===== config.mk =====
export PLATFORM = asap7
export DESIGN_NAME = cdb_arbiter
export DESIGN_NICKNAME = d
export VERILOG_FILES = /design/src/rtl/cdb_arbiter.sv
export SDC_FILE = /design/constraint.sdc
export NUM_CORES = 1
export LEC_CHECK = 0
export ABC_AREA = 1
export BUFFER_PORTS_ARGS = -buffer_cell BUFx2_ASAP7_75t_R
export CAP_MARGIN = 5
export CORE_MARGIN = 1
export CORE_UTILIZATION = 45
export CORNER = BC
export CTS_BUF_LIST = BUFx4_ASAP7_75t_R BUFx8_ASAP7_75t_R
export DETAILED_ROUTE_END_ITERATION = 10
export HOLD_SLACK_MARGIN = 2.0
export PLACE_DENSITY = 0.7
export SYNTH_ARGS = -nofsm -noshare
export SYNTH_HDL_FRONTEND = slang
export SYNTH_SLANG_ARGS = --single-unit

===== constraint.sdc =====
# times in ps, capacitances in fF
create_clock -name clk -period 350 [get_ports clk]
set_clock_uncertainty 15 [all_clocks]
set_input_delay 17.5 -clock clk [delete_from_list [all_inputs] [get_ports clk]]
set_output_delay 17.5 -clock clk [all_outputs]
set_load 5 [all_outputs]

===== src/rtl/cdb_arbiter.sv =====
// Round-robin arbiter sharing one registered CDB broadcast port among NUM_REQ functional units.
// Each FU owns a one-entry holding slot so a losing FU stalls only itself.
module cdb_arbiter #(
  parameter int NUM_REQ = 4,
  parameter int PREG_W  = 6,
  parameter int DATA_W  = 32
) (
  input  logic                       clk,
  input  logic                       reset,
  input  logic                       i_squash,
  input  logic [NUM_REQ-1:0]         i_req_valid,
  input  logic [NUM_REQ*PREG_W-1:0]  i_req_preg,
  input  logic [NUM_REQ*DATA_W-1:0]  i_req_data,
  output logic [NUM_REQ-1:0]         o_req_ready,
  output logic                       o_cdb_valid,
  output logic [PREG_W-1:0]          o_cdb_preg,
  output logic [DATA_W-1:0]          o_cdb_data,
  output logic [NUM_REQ-1:0]         o_cdb_src,
  output logic                       o_busy
);

  localparam int PTR_W = $clog2(NUM_REQ);
  localparam logic [PTR_W-1:0] LAST_IDX = PTR_W'(NUM_REQ - 1);

  logic [NUM_REQ-1:0]  r_slot_vld_p0;
  logic [PREG_W-1:0]   r_slot_preg_p0 [NUM_REQ];
  logic [DATA_W-1:0]   r_slot_data_p0 [NUM_REQ];
  logic [PTR_W-1:0]    r_rr_ptr;

  logic                r_cdb_vld_p1;
  logic [PREG_W-1:0]   r_cdb_preg_p1;
  logic [DATA_W-1:0]   r_cdb_data_p1;
  logic [NUM_REQ-1:0]  r_cdb_src_p1;

  logic [PREG_W-1:0]   w_req_preg [NUM_REQ];
  logic [DATA_W-1:0]   w_req_data [NUM_REQ];
  logic [NUM_REQ-1:0]  w_grant;
  logic                w_grant_any;
  logic [PTR_W-1:0]    w_win_idx;
  logic [PTR_W-1:0]    w_rr_next;
  logic [NUM_REQ-1:0]  w_accept;
  logic [NUM_REQ-1:0]  w_load;

  genvar g;
  generate
    for (g = 0; g < NUM_REQ; g++) begin : g_unpack
      assign w_req_preg[g] = i_req_preg[g*PREG_W +: PREG_W];
      assign w_req_data[g] = i_req_data[g*DATA_W +: DATA_W];
      // A zero tag is accepted like any other completion but never occupies the slot.
      assign w_load[g]     = w_accept[g] && (w_req_preg[g] != '0);
    end
  endgenerate

  // Grant depends only on held slots and the pointer, so req_valid never loops into req_ready.
  always_comb begin
    int               idx_full;
    logic [PTR_W-1:0] idx;
    w_grant     = '0;
    w_grant_any = 1'b0;
    w_win_idx   = '0;
    idx_full    = 0;
    idx         = '0;
    for (int k = 0; k < NUM_REQ; k++) begin
      idx_full = (int'(r_rr_ptr) + k) % NUM_REQ;
      idx      = PTR_W'(idx_full);
      if (!w_grant_any && r_slot_vld_p0[idx]) begin
        w_grant[idx] = 1'b1;
        w_grant_any  = 1'b1;
        w_win_idx    = idx;
      end
    end
  end

  assign w_rr_next   = (w_win_idx == LAST_IDX) ? '0 : w_win_idx + 1'b1;
  assign o_req_ready = (reset || i_squash) ? '0 : (~r_slot_vld_p0 | w_grant);
  assign w_accept    = i_req_valid & o_req_ready;

  // Stage p0: per-FU holding slots
  always_ff @(posedge clk) begin
    if (reset || i_squash) begin
      r_slot_vld_p0 <= '0;
    end else begin
      for (int i = 0; i < NUM_REQ; i++) begin
        if (w_accept[i])
          r_slot_vld_p0[i] <= w_load[i];
        else if (w_grant[i])
          r_slot_vld_p0[i] <= 1'b0;
      end
    end
  end

  always_ff @(posedge clk) begin
    for (int i = 0; i < NUM_REQ; i++) begin
      if (w_load[i]) begin
        r_slot_preg_p0[i] <= w_req_preg[i];
        r_slot_data_p0[i] <= w_req_data[i];
      end
    end
  end

  // Stage p1: registered CDB broadcast
  always_ff @(posedge clk) begin
    if (reset) begin
      r_cdb_vld_p1  <= 1'b0;
      r_cdb_preg_p1 <= '0;
      r_cdb_data_p1 <= '0;
      r_cdb_src_p1  <= '0;
      r_rr_ptr      <= '0;
    end else if (i_squash) begin
      r_cdb_vld_p1  <= 1'b0;
      r_cdb_src_p1  <= '0;
      r_rr_ptr      <= '0;
    end else if (w_grant_any) begin
      r_cdb_vld_p1  <= 1'b1;
      r_cdb_preg_p1 <= r_slot_preg_p0[w_win_idx];
      r_cdb_data_p1 <= r_slot_data_p0[w_win_idx];
      r_cdb_src_p1  <= w_grant;
      r_rr_ptr      <= w_rr_next;
    end else begin
      r_cdb_vld_p1  <= 1'b0;
      r_cdb_src_p1  <= '0;
    end
  end

  assign o_cdb_valid = r_cdb_vld_p1;
  assign o_cdb_preg  = r_cdb_preg_p1;
  assign o_cdb_data  = r_cdb_data_p1;
  assign o_cdb_src   = r_cdb_src_p1;
  assign o_busy      = (|r_slot_vld_p0) | r_cdb_vld_p1;

endmodule


# [After elaboration in Yosys (flattened, before gate mapping)]
# Memory sizes are Yosys's and may differ from the RTL's. A register that Yosys moved wholly into a read port is not among the register bits.
# Cells that the tools add are included.
[op_classes] n_addsub=4 order_cmp=8 eq_ne=1 mux=47 bitwise_logic=9 reduce_logical=27
[op_table] operator="2-to-1 mux 1 bit" n=29
[op_table] operator="nonzero test 6 bit" n=4
[op_table] operator="2-to-1 mux 4 bit" n=5
[op_table] operator="OR 4 bit" n=4
[op_table] operator="less-than comparator 2 x 3 -> 1 bit, second input constant" n=4
[op_table] operator="logical AND 1 bit" n=11
[op_table] operator="2-to-1 mux 2 bit" n=5
[op_table] operator="binary-select mux 1 bit (select 2 bit)" n=4
[op_table] operator="demux 1 bit (select 2 bit)" n=4
[op_table] operator=">= comparator 2 x 1 -> 1 bit, second input constant" n=4
[op_table] operator="nonzero test 2 bit" n=4
[op_table] operator="adder 2 x 1 -> 2 bit, second input constant" n=2
[op_table] operator="adder 2 bit, second input constant" n=2
[op_table] operator="bitwise AND 4 bit" n=1
[op_table] operator="inverter 4 bit" n=1
[op_table] operator="OR reduction 4 bit" n=1
[op_table] operator="zero test 1 bit" n=3
[op_table] operator="OR reduction 3 bit" n=1
[op_table] operator="== test 2 bit, second input constant" n=1
[op_table] operator="inverter 1 bit" n=2
[op_table] operator="AND reduction 2 bit" n=1
[op_table] operator="OR reduction 2 bit" n=1
[op_table] operator="logical OR 1 bit" n=1
[op_table] operator="OR 1 bit" n=1
[totals] regBits=11 mem_bits_rw=152 inputBits=159 word_cells=105 memories=2
[memory_table] name="r_slot_data_p0" words=4 width=32 read_ports=1 rd_ports_with_merged_regs=1 write_ports=4 line="27" text="logic [DATA_W-1:0] r_slot_data_p0 [NUM_REQ];"
[memory_table] name="r_slot_preg_p0" words=4 width=6 read_ports=1 rd_ports_with_merged_regs=1 write_ports=4 line="26" text="logic [PREG_W-1:0] r_slot_preg_p0 [NUM_REQ];"

# [Longest topological paths before layout]
# Gate-level depths: netlist (run 1).
[depth] depth_word=18 ltp_mapped=15 mapped_depth_nobuf=13

# [Least setup slack after synthesis (run 1)]
# OpenSTA, ideal clock, no wires.
[synth_path] kind="reg2reg" startpoint="register r_rr_ptr[0]" endpoint="memory r_slot_data_p0[3][10]" setup_time_ps=15.4 arrival_time_ps=282.9 t_required_ps=319.6 setup_slack_ps=36.6 path_stages_with_launch=14 n_path_buf=2 synth_period_minus_slack_ps=313.4 path_cell_list="DFFHQNx1 BUFx12f XOR2x1 OAI21x1 NAND2x1 OAI21x1 NAND2x1 INVx1 NOR2x2 AOI21x1 NAND2x2 BUFx12f OAI21x1 NAND2x2"
[synth_lines] element="from (decl)" line="28" text="logic [PTR_W-1:0] r_rr_ptr;"
[synth_lines] element="from (signal assigned)" line="118" text="r_rr_ptr <= w_rr_next;"
[synth_lines] element="to (decl)" line="27"

==> impl_metrics.json, run 1 <==
{
  "ys.flop_type": "DFFHQNx1",
  "cap_viol_max_count": 0,
  "avgViaCountPerCell": 6.05,
  "via_count": 15700,
  "synthAdderAreaFrac_pct": 0,
  "setup_tns_ps": 0,
  "power_leakage_nw": 167,
  "htree_levels": 1,
  "worstMarginPinSlew_ps": 145,
  "clk_latency_ps": 72,
  "p_per_area_nw_per_um2": 20300,
  "synth_comb_area_leader": "simple AND/OR/NAND/NOR gates",
  "dp.cells": 1738,
  "arrival_ps": 398,
  "syn_inst": 1436,
  "final_common_cell": "BUFx2",
  "fin_crit_sh_pct": 99.6,
  "grt.overflow.total": 0,
  "synth.area.top_cells": "DFFHQNx1, AOI21x1, NAND3x1",
  "synth_seq_cells": 201,
  "cts.clk_slew.worst_paths_ps": 13,
  "synth-async-reset-ratio_pct": 0,
  "crit_path_start": "r_rr_ptr[0]",
  "cp-end-kind": "flip-flop",
  "clock-sinks": 201,
  "ant_nets": 0,
  "routed_wl_um": 4830,
  "final.min_clock_period_ps": 349,
  "setup_viol": 0,
  "violations": "hold timing",
  "maxSlewHeadroom_pct": 54.8,
  "synth_compound_area_share_pct": 22.8,
  "synth_top_area_share_pct": 31.6,
  "syn_avg_cell_area_um2": 0.129,
  "yosysSeqAreaShare_pct": 31.6,
  "coreArea_um2": 405,
  "numCtsBuffers": 25,
  "die_y_um": 22.3,
  "crit_type": "flip-flop to flip-flop",
  "rsz0062_at_grt": "true",
  "maxSlewViolCount": 0,
  "cts_buffer_depth": 3,
  "hold_ws_ps": -5.34,
  "syn_nets": 1595,
  "crit_fanout": 10,
  "ys_warn_count": 1,
  "hold_start": "i_req_data[38]",
  "max_freq_ghz": 2.87,
  "row_count": 74,
  "io_buffer_count": 206,
  "hold_viol": 27,
  "dieArea_um2": 498,
  "nFillCells": 1986,
  "grt_pass1_vias": 13600,
  "synth_top_cell_by_area": "DFFHQNx1",
  "hp-class": "primary input to flip-flop",
  "stdcell_count": 2590,
  "ir_worst_vdd_uv": 17300,
  "cts_tree": "built",
  "startpoint_type": "flip-flop",
  "cts-root-buf": "BUFx4",
  "grt_pass1_wl_um": 6710,
  "r2r_start": "r_rr_ptr[0]",
  "synthXorXnorAreaFrac_pct": 0.181,
  "status": "finished with violations",
  "final_util_pct": 65.4,
  "finalNetCount": 2588,
  "grt_max_degree": 80,
  "die_x_um": 22.3,
  "crit_required_ps": 400,
  "area_growth_syn_to_layout_pct": 42.5,
  "start_util_pct": 45.9,
  "synth_area_um2": 186,
  "synthSimpleGateAreaFrac_pct": 33.6,
  "drc": 0,
  "wl_per_cell_um": 1.86,
  "mostFrequentLayoutCells": "BUFx2, INVx1, DFFHQNx1",
  "firstDrtPassIters": 4,
  "drive_above_1_share_pct": 52.3,
  "dp_hpwl_um": 3170,
  "grt_usage_pct": 10.3,
  "io_pins": 207,
  "gp_congestion": 0.606,
  "drt-initial-drc-count": 252,
  "num_antenna_cells": 0,
  "synth.distinct_cells": 30
}
==> per-stage QoR <==
step	hold slack (ps)	setup WS (ps)	area, um^2	power [mW]
after global routing	-8.74	-4.90	265	5.55
after global placement	17.5	20.4	199	4.30
after floorplan	4.03	36.6	186	3.89
after detailed placement	17.6	13.7	199	4.32
after CTS	-55.7	1.62	232	5.20
final	-5.34	1.27	265	5.36
==> where the power goes <==
part	switching (mW)	internal, mW
clock	0.325	0.418
combinational	2.02	1.22
sequential	0.140	1.24
==> synth_stat cells (6+ instances only) <==
cell type and instances:
INVx1 213, DFFHQNx1 201, AOI21x1 165, OAI21x1 162, NAND2x1 135, NOR2x1 132
NAND3x1 120, NAND2x2 63, BUFx2 50, NOR2x2 43, AO21x1 40, AND2x2 38
BUFx3 22, BUFx12f 10, BUFx16f 9, BUFx6f 6
==> worst max-delay path, cell delays in order, from the launching register on <==
cell      delay [ps]
DFFHQNx2          53
BUFx6f            21
BUFx3             16
NAND2x2           11
OAI21x1           12
NAND2x1           12
AOI21x1           20
NAND3x1           27
BUFx3             18
NAND3x1            8
OAI21x1           14
NOR2x2            25
BUFx3             29
NAND3x1           11
BUFx2             19
NAND2x1            6
BUFx2             13
==> final timing paths <==
path                     endpoint  slack, ps  cells after the start
max reg2reg  r_slot_data_p0[2][8]          1                     16
min          r_slot_data_p0[1][6]         -5                      7
max          r_slot_data_p0[2][8]          1                     16
min reg2reg  r_slot_preg_p0[2][2]         21                      1
==> cell families after synthesis <==
kind of cell | after synthesis
compound gates | 374
flops | 201
simple gates | 540
buf+inv | 319
xor+xnor | 2
==> registers in the layout, summed over array words and instances (netlist names) <==
signal          flops
o_cdb_data         32
o_cdb_preg          6
o_cdb_src           4
o_cdb_valid         1
r_rr_ptr            2
r_slot_data_p0    128
r_slot_preg_p0     24
r_slot_vld_p0       4
==> per-layer routing <==
layer	routed length [um]	GRT usage [%]
M5	195	2.79
M7	0	0
M4	294	2.39
M6	0	0
M3	2640	22.6
M2	1700	21.8
==> final cells by class <==
type	instances	area, um^2	share of cell area (%)
inverters	219	9.77	3.69
flip-flops and latches	201	58.6	22.2
multi-input cells	916	106	39.9
clock buffers	36	5.72	2.16
clock inverters	4	0.248	0.0936
well taps	148	4.32	1.63
repair buffers	1066	80.4	30.4
==> timing repair <==
action	in CTS	in global routing
hold endpoints to repair	197	197
gates resized for setup	4	12
setup endpoints to repair	4	39
hold buffers	360	432
pin swaps	1	10
setup buffers	7	12
cloned	0	1
Power figures use the tool's default switching activity.
==> inputs of run 2 (changes only) <==
--- a/config.mk
+++ b/config.mk
@@ -5,7 +5,7 @@
 export SDC_FILE = /design/constraint.sdc
 export NUM_CORES = 1
 export LEC_CHECK = 0
-export ABC_AREA = 1
+export ABC_AREA = 0
 export BUFFER_PORTS_ARGS = -buffer_cell BUFx2_ASAP7_75t_R
 export CAP_MARGIN = 5
 export CORE_MARGIN = 1
@@ -14,7 +14,8 @@
 export CTS_BUF_LIST = BUFx4_ASAP7_75t_R BUFx8_ASAP7_75t_R
 export DETAILED_ROUTE_END_ITERATION = 10
 export HOLD_SLACK_MARGIN = 2.0
-export PLACE_DENSITY = 0.7
+export MAX_ROUTING_LAYER = M5
+export PLACE_DENSITY = 0.69
 export SYNTH_ARGS = -nofsm -noshare
 export SYNTH_HDL_FRONTEND = slang
 export SYNTH_SLANG_ARGS = --single-unit
==> run 2 against run 1 <==
The flow still finishes with violations (hold timing). Power shrank 52%. Die area is 28% lower. Routed wire length decreased by 23%. Sequential cell count unchanged. Global-route usage grew 3.3 points. Worst setup slack gained 49 ps. Critical path type unchanged. Critical endpoint is now r_slot_data_p0[0][17].
==> impl_metrics.json, run 2 <==
{
  "maxSlewViolCount": 0,
  "grt.overflow.total": 0,
  "gp_congestion": 0.630,
  "p_int_mw": 1.91,
  "yosysSeqAreaShare_pct": 45.5,
  "syn_inst": 933,
  "power_leakage_nw": 109,
  "maxSlewHeadroom_pct": 51.1,
  "grt_pass1_wl_um": 4910,
  "final_common_cell": "BUFx2",
  "synth_compound_area_share_pct": 27.9,
  "cts_resized": 0,
  "dp_hpwl_um": 2170,
  "hp-class": "primary input to flip-flop",
  "coreArea_um2": 282,
  "num_antenna_cells": 0,
  "final.min_clock_period_ps": 300,
  "hold_ws_ps": -18.6,
  "clock-sinks": 201,
  "worstMarginPinSlew_ps": 156,
  "stdcell_count": 1801,
  "cpLargestDelayFamily": "simple AND/OR/NAND/NOR gates",
  "slowest_delay_ps": 59,
  "r2r_start": "r_slot_vld_p0[1]",
  "p_sw_share_pct": 25.7,
  "synth_top_area_share_pct": 45.5,
  "crit_chain": "AND2x4 -> OA21x2 -> OA31x2 -> AND3x2 -> BUFx6f -> NOR2x1 -> AO21x2 -> BUFx2",
  "synth-async-reset-ratio_pct": 0,
  "die_x_um": 18.9,
  "routed_wl_um": 3710,
  "ys_warn_count": 1,
  "io_pins": 207,
  "startpoint_type": "flip-flop",
  "final_area_um2": 188,
  "htree_levels": 1,
  "crit_fanout": 47,
  "dpl_cell_area_um2": 142,
  "wl_per_cell_um": 2.06,
  "clk_latency_ps": 71,
  "setup.worst_path.end": "r_slot_data_p0[0][17]",
  "cts.clk_slew.worst_paths_ps": 13,
  "power_frac_clock_pct": 28.2,
  "cts_tree": "built",
  "avgViaCountPerCell": 6.56,
  "drt-initial-drc-count": 207,
  "via_count": 11800,
  "synthAdderAreaFrac_pct": 0,
  "drive_above_1_share_pct": 57.2,
  "syn_nets": 1092,
  "synth_common_cells": "DFFHQNx1, AO21x1, NOR2x1",
  "violations": "hold timing",
  "comb_power_share_pct": 26.6,
  "fin_ws_ps": 50.2,
  "cts-root-buf": "BUFx4",
  "numCtsBuffers": 24,
  "rsz0062_at_grt": "false",
  "firstDrtPassIters": 4,
  "grt_max_degree": 54,
  "nFillCells": 1262,
  "drc": 0,
  "io_buffer_count": 206,
  "worstReg2RegEnd": "r_slot_data_p0[0][17]",
  "path_buf_inv": 2,
  "largest_reg_flops": 128,
  "ys.flop_type": "DFFHQNx1",
  "dieArea_um2": 358,
  "synth_seq_cells": 201,
  "setup_tns_ps": 0,
  "synthXorXnorAreaFrac_pct": 0,
  "start_util_pct": 45.7,
  "ir_worst_vdd_uv": 4700,
  "dp.cells": 1208,
  "die_y_um": 18.9,
  "crit_path_start": "r_slot_vld_p0[1]",
  "cp_num_cells": 8,
  "grt_pass1_vias": 9608,
  "p_switching_mw": 0.660,
  "crit_required_ps": 398,
  "grt_usage_pct": 13.6,
  "seqPwrFrac_pct": 45.2,
  "crit_type": "flip-flop to flip-flop",
  "r2r_cells": 8,
  "area_growth_syn_to_layout_pct": 46.2,
  "slowest_stage": "DFFHQNx1",
  "status": "finished with violations",
  "finalNetCount": 1822,
  "arrival_ps": 348,
  "setup_viol": 0,
  "syn_avg_cell_area_um2": 0.138,
  "pre_cts_ws_ps": 76.4,
  "ant_nets": 0,
  "cap_viol_max_count": 0,
  "top_register": "r_slot_data_p0",
  "cp-end-kind": "flip-flop",
  "synthSimpleGateAreaFrac_pct": 18.5,
  "synth_top_cell_by_area": "DFFHQNx1",
  "cts_buffer_depth": 3,
  "hold_viol": 116,
  "p_per_area_nw_per_um2": 13600,
  "synth_comb_area_leader": "compound AO/OA/AOI/OAI gates",
  "row_count": 62,
  "synth_area_um2": 129,
  "yosysMostFrequentCell": "DFFHQNx1",
  "fin_crit_sh_pct": 85.7,
  "synth.distinct_cells": 30,
  "synth.area.top_cells": "DFFHQNx1, AO21x1, NOR2x1",
  "reg2reg_slack_ps": 50,
  "max_freq_ghz": 3.34,
  "mostFrequentLayoutCells": "BUFx2, DFFHQNx1, AO21x1"
}
-- run 2: cell count changes in the layout (fill, tap and decap cells not counted), sizes merged, moves of 162 or more --
cell	delta
OAI21	-162
AO21	+186
AOI21	-165
NAND2	-197
INV	-165
BUF	-280
-- run 2: final cells by class --
cell class | instances | area, um^2 | area share, %
Clock buffer | 39 | 5.80 | 3.08
Clock inverter | 1 | 0.0583 | 0.0310
Inverter | 57 | 2.51 | 1.33
Multi-Input combinational cell | 596 | 60.0 | 31.8
Sequential cell | 201 | 58.6 | 31.1
Tap cell | 124 | 3.62 | 1.92
Timing Repair Buffer | 783 | 57.8 | 30.7
-- run 2: per-layer routing --
layer | part of all wire [%] | vias up | wire length, um | global-route usage (%)
M4 | 8.6 | 179 | 318 | 2.12
M6 | 0 | 0 | 0 | -
M2 | 38 | 6197 | 1410 | 26.2
M3 | 49 | 783 | 1820 | 19.9
M7 | 0 | - | 0 | -
M5 | 4.3 | 0 | 159 | 2.95
M1 | - | 4661 | - | -
-- run 2: cells by family after synthesis --
| group | Yosys count |
|---|---|
| compound gates | 332 |
| buf+inv | 136 |
| flops | 201 |
| simple gates | 264 |
-- run 2: power groups by stage --
stage	logic, mW	clock network, mW	registers, mW
after floorplan	0.366	0	1.17
after global routing	0.705	0.750	1.17
after global placement	0.440	0	1.18
after detailed placement	0.443	0	1.18
after CTS	0.554	0.722	1.16
final	0.683	0.723	1.16
-- run 2: metrics by stage --
step / utilization, % / power (mW)
after floorplan: - / 1.53
after global placement: 50.4 / 1.62
after detailed placement: 50.4 / 1.62
after CTS: 59.0 / 2.43
after global routing: 66.8 / 2.62
final: 66.8 / 2.57
-- run 2: what timing repair did --
item	in CTS	in global routing
hold buffers	252	301
endpoints found under the hold margin	201	189
setup buffers	0	0
-- run 2: worst min path at each step --
stage,start,endpoint,depth (start not counted)
2_1_floorplan,i_req_data[63],r_slot_data_p0[1][31],1
3_3_place_gp,i_req_data[127],r_slot_data_p0[3][31],2
3_5_place_dp,i_req_data[2],r_slot_data_p0[0][2],2
4_1_cts,i_req_preg[18],r_slot_preg_p0[3][0],2
5_1_grt,i_req_data[117],r_slot_data_p0[3][21],5
6_report,i_req_data[117],r_slot_data_p0[3][21],5
-- run 2: worst reg2reg max path, stage by stage, from the launching register on --
cell	delay, ps
DFFHQNx1	59
AND2x4	24
OA21x2	18
OA31x2	24
AND3x2	42
BUFx6f	30
NOR2x1	45
AO21x2	21
BUFx2	14
==> inputs of run 3 (changes only) <==
--- a/config.mk
+++ b/config.mk
@@ -9,13 +9,13 @@
 export BUFFER_PORTS_ARGS = -buffer_cell BUFx2_ASAP7_75t_R
 export CAP_MARGIN = 5
 export CORE_MARGIN = 1
-export CORE_UTILIZATION = 45
+export CORE_UTILIZATION = 57
 export CORNER = BC
 export CTS_BUF_LIST = BUFx4_ASAP7_75t_R BUFx8_ASAP7_75t_R
 export DETAILED_ROUTE_END_ITERATION = 10
 export HOLD_SLACK_MARGIN = 2.0
 export MAX_ROUTING_LAYER = M5
-export PLACE_DENSITY = 0.69
+export PLACE_DENSITY = 0.83
 export SYNTH_ARGS = -nofsm -noshare
 export SYNTH_HDL_FRONTEND = slang
 export SYNTH_SLANG_ARGS = --single-unit
==> run 3 against run 2 <==
The run still ends with hold timing unresolved. Register-to-register slack gained 11 ps. Critical path depth is the same. Clock-buffer cell count shrank 1. Maximum frequency grew 3.7%. Via count grew 3.7%.
==> impl_metrics.json, run 3 (synthesis results as in run 2) <==
{
  "status": "finished with violations",
  "violations": "hold timing",
  "power_leakage_nw": 108,
  "ant_nets": 0,
  "cts_buffer_depth": 3,
  "htree_levels": 1,
  "cts_setup_buffers": 0,
  "crit_fanout": 39,
  "mostFrequentLayoutCells": "BUFx2, DFFHQNx1, AO21x1",
  "num_antenna_cells": 0,
  "cts_resized": 0,
  "firstDrtPassIters": 4,
  "io_pins": 207,
  "avgViaCountPerCell": 6.89,
  "grt_max_degree": 47,
  "clk_latency_ps": 70,
  "drc": 0,
  "r2r_cells": 8,
  "grt_usage_pct": 18.2,
  "p_int_mw": 1.91,
  "worstReg2RegEnd": "o_cdb_data[29]",
  "cts-root-buf": "BUFx4",
  "maxSlewHeadroom_pct": 55.2,
  "fin_crit_sh_pct": 82.6,
  "worstMarginPinSlew_ps": 143,
  "ir_worst_vdd_uv": 4890,
  "seqPwrFrac_pct": 45.0,
  "cts.clk_slew.worst_paths_ps": 13,
  "arrival_ps": 329,
  "slowest_stage": "DFFHQNx1",
  "dieArea_um2": 290,
  "start_util_pct": 58.0,
  "p_sw_share_pct": 26.6,
  "reg2reg_slack_ps": 61,
  "cap_viol_max_count": 0,
  "dp.cells": 1192,
  "area_growth_syn_to_layout_pct": 45.4,
  "numCtsBuffers": 23,
  "crit_required_ps": 390,
  "clock-sinks": 201,
  "row_count": 55,
  "p_per_area_nw_per_um2": 13900,
  "power_frac_clock_pct": 28.5,
  "largest_reg_flops": 128,
  "coreArea_um2": 222,
  "setup_tns_ps": 0,
  "hp-class": "primary input to flip-flop",
  "grt_pass1_vias": 10100,
  "crit_chain": "OR2x2 -> AO21x2 -> BUFx3 -> AND3x1 -> BUFx3 -> AND2x2 -> AO21x1 -> AOI211x1",
  "hold_ws_ps": -39.3,
  "p_switching_mw": 0.691,
  "cp-end-kind": "flip-flop",
  "comb_power_share_pct": 26.5,
  "grt_pass1_wl_um": 5180,
  "dp_hpwl_um": 2140,
  "min_to": "r_slot_preg_p0[0][1]",
  "drt-initial-drc-count": 276,
  "finalNetCount": 1813,
  "top_register": "r_slot_data_p0",
  "io_buffer_count": 206,
  "routed_wl_um": 4130,
  "setup_viol": 0,
  "via_count": 12300,
  "startpoint_type": "flip-flop",
  "max_freq_ghz": 3.46,
  "gp_congestion": 0.644,
  "cts_tree": "built",
  "min_path_cells": 3,
  "final_common_cell": "BUFx2",
  "crit_type": "flip-flop to flip-flop",
  "final.min_clock_period_ps": 289,
  "die_y_um": 17.0,
  "maxSlewViolCount": 0,
  "hold_start": "i_req_preg[1]",
  "critPathMostFrequentCell": "BUFx3",
  "slowest_delay_ps": 62,
  "r2r_start": "r_slot_vld_p0[0]",
  "die_x_um": 17.0,
  "wl_per_cell_um": 2.32,
  "stdcell_count": 1779,
  "rsz0062_at_grt": "false",
  "hold_viol": 111,
  "grt.overflow.total": 0,
  "drive_above_1_share_pct": 57.0
}
## run 3: changes by cell type in the layout (fill, tap and decap cells not counted), sizes merged
cell	previous run	this run
BUF	822	813
INV	58	59
## run 3: layout make-up
class                           instances  area (um^2)
Fill cell                             757         34.9
Tap cell                              110         3.21
Sequential cell                       201         58.6
Timing Repair Buffer                  775         57.0
Inverter                               57         2.51
Clock inverter                          2        0.131
Multi-Input combinational cell        596         60.0
Clock buffer                           38         5.85
## run 3: critical path: cells and delay by family (launching register included)
| family | cells | cell delay [ps] |
|---|---|---|
| AND/OR/NAND/NOR | 3 | 77 |
| flip-flops | 1 | 62 |
| buffers and inverters | 2 | 57 |
| AO/OA/AOI/OAI | 3 | 51 |
## run 3: what timing repair did
action                                  4_1_cts  5_1_grt
endpoints found under the setup margin        0        0
hold endpoints to repair                    201      201
hold buffers                                249      298
## run 3: stage by stage
step / util (%) / setup slack [ps] / cell area (um^2) / total power [mW]
6_report: 84.3 / 60.9 / 187 / 2.60
5_1_grt: 84.3 / 54.6 / 187 / 2.64
3_5_place_dp: 63.7 / 72.9 / 141 / 1.62
2_1_floorplan: - / 121 / 129 / 1.53
3_3_place_gp: 63.7 / 78.3 / 141 / 1.62
4_1_cts: 74.5 / 69.3 / 166 / 2.44
## run 3: power groups by stage
stage	clock [mW]	sequential [mW]	combinational (mW)
6_report	0.740	1.17	0.690
5_1_grt	0.759	1.17	0.709
4_1_cts	0.728	1.16	0.546
3_5_place_dp	0	1.19	0.437
3_3_place_gp	0	1.19	0.432
2_1_floorplan	0	1.17	0.366
## run 3: worst max-delay path by stage
stage                            end  slack, ps  depth (start not counted)              from
2_1_floorplan  r_slot_data_p0[2][19]        121                          9       r_rr_ptr[0]
3_3_place_gp          o_cdb_data[30]         78                          7  r_slot_vld_p0[0]
3_5_place_dp          o_cdb_data[30]         73                          8  r_slot_vld_p0[0]
4_1_cts               o_cdb_data[17]         69                          8  r_slot_vld_p0[0]
5_1_grt               o_cdb_data[29]         55                          8  r_slot_vld_p0[0]
6_report              o_cdb_data[29]         61                          8  r_slot_vld_p0[0]
## run 3: layer usage
metal | part of all wire, % | vias up | wire length (um) | global-route usage, %
M7 | 0 | - | 0 | -
M6 | 0 | 0 | 0 | -
M5 | 5.0 | 0 | 207 | 4.04
M4 | 11 | 203 | 438 | 2.75
M3 | 53 | 1064 | 2200 | 29.5
M2 | 31 | 6348 | 1280 | 31.6
M1 | - | 4644 | - | -
